==> config.mk <==
export PLATFORM = ihp-sg13g2
export DESIGN_NAME = ahb_txn_master
export DESIGN_NICKNAME = d
export VERILOG_FILES = /design/src/rtl/ahb_pkg.sv /design/src/rtl/ahb_addr_gen.sv /design/src/rtl/ahb_txn_master.sv
export SDC_FILE = /design/constraint.sdc
export NUM_CORES = 1
export LEC_CHECK = 0
export BUFFER_PORTS_ARGS = -buffer_cell sg13g2_buf_2
export CORE_MARGIN = 35
export CORE_UTILIZATION = 54
export DETAILED_ROUTE_END_ITERATION = 6
export PLACE_DENSITY = 0.89
export SLEW_MARGIN = 20
export SYNTH_ARGS = -nofsm -noshare
export SYNTH_HDL_FRONTEND = slang
export SYNTH_SLANG_ARGS = --single-unit
==> constraint.sdc <==
create_clock -name hclk -period 2 [get_ports hclk]
set_clock_uncertainty 0.1 [all_clocks]
set_input_delay 0.2 -clock hclk [delete_from_list [all_inputs] [get_ports hclk]]
set_output_delay 0.2 -clock hclk [all_outputs]
set_load 0.01 [all_outputs]
==> src/rtl/ahb_pkg.sv <==
// ahb_pkg: shared encodings for the AHB-Lite master transaction engine
package ahb_pkg;
    typedef enum logic [1:0] {TR_IDLE = 2'b00, TR_BUSY = 2'b01, TR_NONSEQ = 2'b10, TR_SEQ = 2'b11} htrans_e;
    typedef enum logic [2:0] {
        OP_WR = 3'd0, OP_RD = 3'd1, OP_INCR4_WR = 3'd2,
        OP_WRAP4_WR = 3'd3, OP_INCR4_RD = 3'd4, OP_WRAP4_RD = 3'd5
    } op_e;
    localparam int BURST_LEN = 4;
    typedef enum logic [1:0] {S_IDLE, S_ADDR, S_SEQ, S_LASTDATA} state_e;
endpackage

==> src/rtl/ahb_addr_gen.sv <==
// ahb_addr_gen: next word address for INCR or 16-byte WRAP bursts
module ahb_addr_gen #(
    parameter int ADDR_W = 32
) (
    input  logic [ADDR_W-1:0] addr,
    input  logic              wrap,
    output logic [ADDR_W-1:0] next_addr
);
    always_comb next_addr = wrap ? {addr[ADDR_W-1:4], addr[3:0] + 4'd4} : addr + ADDR_W'(4);
endmodule

==> src/rtl/ahb_txn_master.sv <==
// ahb_txn_master: single/INCR4/WRAP4 AHB-Lite master with pipelined address and data phases
module ahb_txn_master #(
    parameter int ADDR_W     = 32,
    parameter int DATA_W     = 32,
    parameter int WDATA_STEP = 1
) (
    input  logic              hclk,
    input  logic              hresetn,
    input  logic              hr_readyout,
    input  logic [DATA_W-1:0] hr_data,
    output logic [ADDR_W-1:0] haddr,
    output logic [DATA_W-1:0] hwdata,
    output logic              hwrite,
    output logic              hready_in,
    output logic [1:0]        htrans,
    input  logic              cmd_valid,
    input  logic [2:0]        cmd_op,
    input  logic [ADDR_W-1:0] cmd_addr,
    input  logic [DATA_W-1:0] cmd_wdata,
    output logic              cmd_ready,
    output logic [DATA_W-1:0] rd_data,
    output logic              rd_valid,
    output logic              done
);
    import ahb_pkg::*;
    state_e state;
    logic wrap, burst;
    logic [1:0] cnt;
    logic [DATA_W-1:0] wd;
    logic [ADDR_W-1:0] next_addr;
    ahb_addr_gen #(.ADDR_W(ADDR_W)) u_addr_gen (.addr(haddr), .wrap(wrap), .next_addr(next_addr));
    always_ff @(posedge hclk or negedge hresetn) begin
        if (!hresetn) begin
            state     <= S_IDLE;
            htrans    <= TR_IDLE;
            haddr     <= '0;
            hwdata    <= '0;
            hwrite    <= 1'b0;
            hready_in <= 1'b0;
            cmd_ready <= 1'b0;
            rd_data   <= '0;
            rd_valid  <= 1'b0;
            done      <= 1'b0;
            wrap      <= 1'b0;
            burst     <= 1'b0;
            cnt       <= '0;
            wd        <= '0;
        end else begin
            hready_in <= 1'b1;
            rd_valid  <= 1'b0;
            done      <= 1'b0;
            // a data phase is in flight in every state past the first address phase
            if ((state == S_SEQ || state == S_LASTDATA) && hr_readyout && !hwrite) begin
                rd_data  <= hr_data;
                rd_valid <= 1'b1;
            end
            case (state)
                S_IDLE: begin
                    cmd_ready <= 1'b1;
                    if (cmd_valid && cmd_ready && cmd_op inside {OP_WR, OP_RD, OP_INCR4_WR, OP_WRAP4_WR, OP_INCR4_RD, OP_WRAP4_RD}) begin
                        state     <= S_ADDR;
                        cmd_ready <= 1'b0;
                        htrans    <= TR_NONSEQ;
                        haddr     <= cmd_addr & ~ADDR_W'(3);
                        hwrite    <= cmd_op inside {OP_WR, OP_INCR4_WR, OP_WRAP4_WR};
                        burst     <= !(cmd_op inside {OP_WR, OP_RD});
                        wrap      <= cmd_op inside {OP_WRAP4_WR, OP_WRAP4_RD};
                        wd        <= cmd_wdata;
                        cnt       <= '0;
                    end
                end
                S_ADDR, S_SEQ: if (hr_readyout) begin
                    if (hwrite) begin
                        hwdata <= wd;
                        wd     <= wd + DATA_W'(WDATA_STEP);
                    end
                    if (!burst || cnt == 2'(BURST_LEN - 1)) begin
                        htrans <= TR_IDLE;
                        state  <= S_LASTDATA;
                    end else begin
                        htrans <= TR_SEQ;
                        haddr  <= next_addr;
                        cnt    <= cnt + 2'd1;
                        state  <= S_SEQ;
                    end
                end
                default: if (hr_readyout) begin
                    state     <= S_IDLE;
                    done      <= 1'b1;
                    cmd_ready <= 1'b1;
                end
            endcase
        end
    end
endmodule

* After elaboration in Yosys (flattened, before gate mapping)
Cells that the tools add are included.
Storage, ports and cells: word-level logic and storage cells 89, input bits 103, flip-flop bits (word level) 141
Cells by class: bitwise gates (word level) 1, mux-type cells 28, equality and inequality tests 14, add/sub/neg operators 4, reductions and logical operators 27
Operators with widths (count):
- 2-to-1 mux 32 bit | 7
- case mux 32 bit (2 select lines) | 2
- adder 32 x 1 -> 32 bit, second input constant | 1
- adder 32 x 3 -> 32 bit, second input constant | 1
- 2-to-1 mux 2 bit | 9
- case mux 2 bit (2 select lines) | 3
- != test 2 bit, second input constant | 5
- AND reduction 3 bit | 3
- AND reduction 4 bit | 2
- nonzero test 2 bit | 4
- equality test 2 bit, second input constant | 3
- equality test 3 x 2 -> 1 bit, second input constant | 2
- equality test 3 bit, second input constant | 2
- 2-to-1 mux 1 bit | 6
- nonzero test 6 bit | 1
- AND reduction 5 bit | 1
- adder 4 x 3 -> 4 bit, second input constant | 1
- logical AND 1 bit | 4
- AND reduction 2 bit | 2
- equality test 3 x 1 -> 1 bit, second input constant | 1
- zero test 1 bit | 3
- zero test 3 bit | 1
- nonzero test 3 bit | 1
- OR reduction 3 bit | 1
- 7 further kinds | 8

* Longest topological paths before layout
Gate-level depths: netlist of run 1.
depth after elaboration 5, depth in mapped cells 10

* Hierarchy
A second synthesis of run 1 with hierarchy kept.
Second synthesis, totals: cells, all modules 662, area, all modules 13215.6 um2
By module, submodules not included:
- ahb_txn_master | times used 1, sequential area each 6907.4 um2, area each 12179.5 um2, cells an instance 572
- ahb_addr_gen | times used 1, sequential area each 0.0 um2, area each 1036.0 um2, cells an instance 90

* Worst setup path after synthesis of run 1
No wires, ideal clock.
path type reg2reg, from register haddr[9], to register haddr[30], cell stages (with the launch flop) 7, library setup time 0.139 ns, arrival time 1.235 ns, setup slack 0.526 ns, required time 1.761 ns, path buffers 1, cell sequence dfrbpq_1 nand3_1 nor4_2 and4_1 buf_8 nand4_1 a221oi_1
Between the ends: cells in the longest elaborated chain, start to end 5
Ends and longest elaborated chain:
- from (decl) | RTL line ahb_txn_master.sv:11 | output logic [ADDR_W-1:0] haddr,
- from (signal assigned) | RTL line ahb_txn_master.sv:64 | haddr <= cmd_addr & ~ADDR_W'(3);
- from (signal assigned) | RTL line ahb_txn_master.sv:82 | haddr <= next_addr;
- adder 32 x 3 -> 32 bit | RTL line ahb_addr_gen.sv:9 | always_comb next_addr = wrap ? {addr[ADDR_W-1:4], addr[3:0] + 4'd4} : addr + ADDR_W'(4);
- 2-to-1 mux 32 bit | RTL line ahb_addr_gen.sv:9
- 2-to-1 mux 32 bit | RTL line ahb_txn_master.sv:77 | if (!burst || cnt == 2'(BURST_LEN - 1)) begin
- 2-to-1 mux 32 bit | RTL line ahb_txn_master.sv:72 | S_ADDR, S_SEQ: if (hr_readyout) begin
- case mux 32 bit (2 select lines) | RTL line ahb_txn_master.sv:57 | case (state)
No other way between the ends. The select of a mux whose other input is x is not followed. A chain may end at the register's enable or synchronous reset.

* Final worst setup path of run 1
from register state[0], to register wrap
Between the ends: cells in the longest elaborated chain, start to end 2
Ends and longest elaborated chain:
- from (decl) | RTL line ahb_txn_master.sv:26 | state_e state;
- from (signal assigned) | RTL line ahb_txn_master.sv:34 | state <= S_IDLE;
- from (signal assigned) | RTL line ahb_txn_master.sv:61 | state <= S_ADDR;
- from (signal assigned) | RTL line ahb_txn_master.sv:79 | state <= S_LASTDATA;
- zero test 2 bit | RTL line ahb_txn_master.sv:57
- AND reduction 2 bit (no source line)
- to (signal assigned) | RTL line ahb_txn_master.sv:67 | wrap <= cmd_op inside {OP_WRAP4_WR, OP_WRAP4_RD};
- to (decl) | RTL line ahb_txn_master.sv:27 | logic wrap, burst;
No other way between the ends.

==> impl_metrics.py, run 1 <==
metrics = {
    "sta": {
        "setup-tns-final_ns": 0,
        "relSlewSlack_pct": 83.28,
        "hold_slack_ns": 0.02530,
        "hold_viol_final": 0,
        "setup_slack_ns": 0.1259,
        "drv_fanout": 1,
        "tightest_slew_ns": 0.4193,
        "period_share_pct": 93.71,
        "min_period_ns": 1.874,
        "final_max_slew_viol_count": 0,
        "max_freq_mhz": 533.6,
        "rsz0062_at_grt": "false",
        "setup_viol": 0,
    },
    "final_layout": {
        "drive_gt1_share_pct": 23.74,
        "postLayoutCellArea_um2": 17990,
        "n_fill_cell": 892,
        "fin_cells": 1133,
        "nets": 1227,
        "antenna_cells": 0,
        "utilization_pct": 77.45,
        "syn_to_final_growth_pct": 40.37,
    },
    "clocking": {
        "cts.path.max_buffers": 3,
        "clkSinkCount": 139,
        "htreeDepth": 5,
        "cts_setup_buffers": 0,
        "cts_tree": "built",
        "numCtsBuffers": 49,
        "clockRootBuffer": "buf_8",
        "clk-insertion-delay-late_ns": 0.36,
        "path_clk_slew_ns": 0.03,
    },
    "logic_synthesis": {
        "synth_cell_type_count": 34,
        "synth-seq-cells": 139,
        "netlist_top_cells_count": "139 x dfrbpq_1, 86 x o21ai_1, 51 x nand2_1",
        "synth_area_leaders": "dfrbpq_1 53%, mux2_1 6.7%, o21ai_1 6.1%",
        "synth-seq-area-share_pct": 53.15,
        "syn_area_um2": 12810,
        "synthFlopType": "dfrbpq_1",
        "netlist.area_leader.share_pct": 53.15,
        "yosysTopAreaCell": "dfrbpq_1",
        "ys_warn_count": 1,
        "syn_inst": 742,
        "avgSynthCellArea_um2": 17.27,
        "yosysMostFrequentCell": "dfrbpq_1",
    },
    "routing": {
        "viasPerCell": 6.801,
        "drt_first_pass_iters": 5,
        "final_antenna_net_count": 0,
        "wl_um": 39610,
        "wl_metal3_um": 14650,
        "vias": 7706,
        "avgRoutedWirePerCell_um": 34.96,
        "metal4WireLength_um": 3281,
        "metal2Wirelength_um": 21680,
        "drtIter0Drc": 712,
        "drc": 0,
    },
    "flow_run": {
        "maxCapViolCount": 0,
    },
    "placement": {
        "globalplace.congestion": 0.5431,
        "dp_slack_ns": 0.2126,
        "placed_area_um2": 14940,
        "io_buffers": 201,
        "place_inst": 982,
        "hpwl_um": 27160,
    },
    "die": {
        "die_h_um": 224.0,
        "io_pins": 206,
        "tap_cells": 0,
        "rows": 40,
        "dieArea_um2": 50190,
        "initial_core_util_pct": 55.17,
        "fp.dieW_um": 224.0,
        "coreArea_um2": 23220,
    },
    "grt": {
        "grt_overflow": 0,
        "antenna_found_initial": 0,
        "grt_pass1_vias": 7383,
        "grt_max_degree": 17,
        "grt_use_total_pct": 9.976,
        "grt_pass1_wl_um": 57440,
    },
    "setup_path": {
        "path_max_fanout": 8,
        "cp-end-kind": "flop",
        "worstSetupStartpointType": "flop",
        "path_class": "reg2reg",
        "required_ns": 2.14,
        "arrival_ns": 2.01,
    },
    "status": {
        "status": "complete, but fails checks",
        "failed_checks": "fanout limit",
    },
    "power_and_ir_drop": {
        "peakVddDrop_uv": 56520,
        "p_total_mw": 14.25,
        "p_leak_nw": 498.6,
        "powerDensity_nw_per_um2": 792.5,
    },
    "hold_path": {
        "hp-class": "in2reg",
    },
}
-- cell usage in the layout, fill, tap and decap left out, types with 3 or more instances in the layout --
master,count
and4_1,16
nor3_1,27
o21ai_1,86
nor2_1,49
and2_1,13
dfrbpq_1,139
nand2_1,51
inv_1,47
buf_8,36
dlygate4sd3_1,91
a221oi_1,17
a21oi_1,31
and3_1,14
nor2b_1,4
buf_2,212
buf_16,16
or4_1,4
nand2b_1,16
mux2_1,47
nand3_1,29
nor4_1,13
nand4_1,29
or3_1,3
a22oi_1,22
a21o_1,14
or2_1,4
buf_1,90
-- layout make-up --
type                    count  area (um2)  area share, %
repair buffers            397        4148          23.06
flip-flops and latches    139        6809          37.86
clock inverters            11       59.88         0.3329
inverters                  36       196.0          1.089
clock buffers              49        1504          8.363
multi-input cells         498        5247          29.17
tie cells                   3       21.77         0.1211
-- path summary, 6_finish.rpt --
| check | endpoint | slack, ns | cells past startpoint | startpoint |
|---|---|---|---|---|
| worst min-delay path | haddr[20] | 0.03 | 4 | cmd_addr[20] |
| worst max register to register | wrap | 0.13 | 8 | state[0] |
| min in group asynchronous | haddr[5] | 0.35 | 2 | hresetn |
| max in group asynchronous | hwdata[25] | 0.57 | 6 | hresetn |
| worst max-delay path | wrap | 0.13 | 8 | state[0] |
| worst min register to register | hwdata[23] | 0.18 | 2 | hwdata[23] |
-- registers in the layout, indices dropped and copies added (netlist names) --
signal     flops
hwdata        32
hready_in      1
state          2
cmd_ready      1
haddr         30
done           1
rd_data       32
burst          1
cnt            2
wd            32
htrans         2
rd_valid       1
wrap           1
hwrite         1
-- worst max-delay path, stage by stage, from the launching register on --
cell	delay (ns)
dfrbpq_1	0.18
buf_1	0.14
nor2_1	0.14
and4_1	0.33
buf_1	0.15
buf_1	0.17
nand3_1	0.10
dlygate4sd3_1	0.40
o21ai_1	0.04
-- routing by layer --
layer	up-vias	part of all wire, %	track usage, %
Metal3	492	37	13.10
Metal1	3541	-	-
Metal4	0	8.3	0.7614
Metal2	3673	55	27.68
Metal5	-	0	0
-- where the power goes --
group | internal, mW | total, mW | switching [mW]
clock network | 2.38 | 3.43 | 1.05
logic | 1.94 | 4.62 | 2.68
registers | 5.51 | 6.20 | 0.690
-- logic make-up (layout without fill, tap and decap cells) --
group,Yosys count,after routing,synth area share [%]
flops,139,139,53.15
compound gates,170,170,13.46
mux,47,47,6.656
buf+inv,103,493,5.792
xor+xnor,4,4,0.4532
simple gates,277,277,20.38
other cells,2,3,0.1133
-- timing repair --
item / CTS / global route
hold buffers: 91 / 0
endpoints found under the hold margin: 93 / 0
resized for setup: 0 / 0
No activity file was read; power rests on OpenSTA's default activity.
==> inputs of run 2 (changes only) <==
--- a/config.mk
+++ b/config.mk
@@ -7,9 +7,9 @@
 export LEC_CHECK = 0
 export BUFFER_PORTS_ARGS = -buffer_cell sg13g2_buf_2
 export CORE_MARGIN = 35
-export CORE_UTILIZATION = 54
+export CORE_UTILIZATION = 49
 export DETAILED_ROUTE_END_ITERATION = 6
-export PLACE_DENSITY = 0.89
+export PLACE_DENSITY = 0.85
 export SLEW_MARGIN = 20
 export SYNTH_ARGS = -nofsm -noshare
 export SYNTH_HDL_FRONTEND = slang
==> constraint.sdc (replaced) <==
create_clock -name hclk -period 1.6 [get_ports hclk]
set_clock_uncertainty 0.1 [all_clocks]
set_input_delay 0.16 -clock hclk [delete_from_list [all_inputs] [get_ports hclk]]
set_output_delay 0.16 -clock hclk [all_outputs]
set_load 0.01 [all_outputs]
==> run 2 against run 1 <==
Net effect:
- the run still ends with fanout limit unresolved
- critical path depth rose by 1
- clock power rose by 26%
- non-clock buffer count rose by 33
- clock-buffer cell count did not move
- register-to-register slack got worse by 0.07 ns
- critical endpoint is now wd[17]
- largest cell class unchanged
- highest routed layer is now Metal5
==> impl_metrics.py, run 2 (synthesis results as in run 1) <==
metrics = {
    "status": {
        "status": "complete, but fails checks",
        "failed_checks": "fanout limit",
    },
    "die": {
        "dieArea_um2": 53690,
        "rows": 42,
        "io_pins": 206,
        "coreArea_um2": 25600,
        "fp.dieW_um": 231.7,
        "initial_core_util_pct": 50.04,
        "die_h_um": 231.7,
        "tap_cells": 0,
    },
    "hold_path": {
        "hp-class": "in2reg",
    },
    "sta": {
        "hold_viol_final": 0,
        "setup_slack_ns": 0.06027,
        "max_freq_mhz": 649.5,
        "relSlewSlack_pct": 88.09,
        "min_period_ns": 1.540,
        "final_max_slew_viol_count": 0,
        "period_share_pct": 96.23,
        "setup-tns-final_ns": 0,
        "tightest_slew_ns": 0.2986,
        "setup_viol": 0,
        "drv_fanout": 1,
    },
    "power_and_ir_drop": {
        "switching_share_pct": 30.56,
        "power_frac_comb_pct": 33.0,
        "switchingPower_mw": 5.482,
        "powerDensity_nw_per_um2": 977.3,
        "peakVddDrop_uv": 23680,
        "p_leak_nw": 625.2,
        "power.internal_mw": 12.46,
        "p_clk_share_pct": 24.1,
        "p_seq_share_pct": 43.0,
    },
    "routing": {
        "avgRoutedWirePerCell_um": 32.83,
        "vias": 7433,
        "viasPerCell": 6.375,
        "final_antenna_net_count": 0,
        "drtIter0Drc": 549,
        "drt_first_pass_iters": 4,
        "wl_um": 38280,
        "drc": 0,
    },
    "grt": {
        "grt_pass1_vias": 7345,
        "grt_overflow": 0,
        "grt_max_degree": 17,
        "grt_use_total_pct": 9.099,
        "grt_pass1_wl_um": 55860,
        "antenna_found_initial": 0,
    },
    "final_layout": {
        "nets": 1260,
        "postLayoutCellArea_um2": 18360,
        "antenna_cells": 0,
        "drive_gt1_share_pct": 25.04,
        "top_regs": "hwdata (32), rd_data (32), wd (32)",
        "syn_to_final_growth_pct": 43.27,
        "final_common_cell": "buf_2",
        "layout_common_cells": "229 x buf_2, 139 x dfrbpq_1, 99 x dlygate4sd3_1, 97 x buf_1, 86 x o21ai_1",
        "n_fill_cell": 1105,
    },
    "clocking": {
        "numCtsBuffers": 49,
        "path_clk_slew_ns": 0.03,
        "cts_tree": "built",
        "htreeDepth": 5,
        "clkSinkCount": 139,
        "clockRootBuffer": "buf_8",
        "clk-insertion-delay-late_ns": 0.37,
        "cts.path.max_buffers": 3,
    },
    "flow_run": {
        "maxCapViolCount": 0,
    },
    "setup_path": {
        "path_common_cell": "buf_1",
        "path_cells": "buf_1, nor2_1, nand4_1, buf_1, nand2_1, buf_2, buf_1, o21ai_1, a22oi_1",
        "cp-end-kind": "flop",
        "slowest_stage": "dfrbpq_1",
        "required_ns": 1.74,
        "path_class": "reg2reg",
        "r2r_setup_slack_ns": 0.06,
        "path_max_fanout": 8,
        "arrival_ns": 1.68,
        "slowest_delay_ns": 0.18,
        "worstSetupStartpointType": "flop",
    },
    "placement": {
        "dp_slack_ns": 0.02642,
        "globalplace.congestion": 0.5383,
        "placed_area_um2": 15100,
        "hpwl_um": 27870,
        "io_buffers": 201,
    },
}
==> run 2: changes by cell type in the layout (fill, tap and decap cells not counted), sizes merged <==
cell,delta
dlygate4sd3,+8
buf,+25
==> run 2: final timing paths <==
| check | end | cells past startpoint | from |
|---|---|---|---|
| setup / recovery | wd[17] | 9 | state[1] |
| hold / removal | cnt[1] | 3 | cmd_valid |
| setup reg to reg | wd[17] | 9 | state[1] |
| hold reg to reg | hwdata[3] | 2 | hwdata[3] |
| max in group asynchronous | hwdata[19] | 4 | hresetn |
| min in group asynchronous | haddr[21] | 2 | hresetn |
==> run 2: critical path: cells and delay by family (launching register included) <==
family / cells / cell delay, ns
DFF: 1 / 0.18
buffers and inverters: 4 / 0.56
and+or+nand+nor: 3 / 0.36
AOI/OAI and AO/OA: 2 / 0.20
==> run 2: timing repair <==
item	CTS	global route
endpoints found under the setup margin	0	44
hold buffers	99	0
endpoints found under the hold margin	103	0
setup buffers	0	5
resized for setup	0	14
==> run 2: metal layers <==
metal | track usage (%) | wire length (um) | up-vias | share of wire (%)
Metal4 | 0.2291 | 1906 | 4 | 5.0
Metal3 | 12.65 | 14640 | 304 | 38
Metal5 | 0 | 14 | - | 0.037
Metal2 | 24.82 | 21720 | 3521 | 57
Metal1 | - | - | 3604 | -
==> run 2: layout make-up <==
cell class | instances | area (um2) | area share (%)
sequential | 139 | 6809 | 37.09
multi-input combinational | 498 | 5269 | 28.70
timing repair buffer | 430 | 4498 | 24.50
clock buffer | 49 | 1504 | 8.193
inverter | 36 | 196.0 | 1.067
clock inverter | 11 | 59.88 | 0.3262
tie | 3 | 21.77 | 0.1186
==> run 2: power by group through the flow <==
stage	Combinational (mW)	Sequential, mW	Clock, mW
6_report	5.91	7.71	4.32
3_3_place_gp	5.41	7.61	0
4_1_cts	5.75	7.66	4.29
3_5_place_dp	5.55	7.68	0
2_1_floorplan	3.08	7.70	0
5_1_grt	6.48	7.84	4.50
==> run 2: through the flow <==
| stage | hold slack [ns] | utilization (%) | cells | power, mW |
|---|---|---|---|---|
| global route | 0.04752 | 71.70 | 1166 | 18.83 |
| finish | 0.02689 | 71.70 | 1166 | 17.94 |
| detailed placement | 0.1767 | 58.96 | 1002 | 13.24 |
| floorplan | 0.1570 | - | 743 | 10.77 |
| global placement | 0.1707 | 58.96 | 1002 | 13.02 |
| CTS | 0.05102 | 71.38 | 1161 | 17.70 |
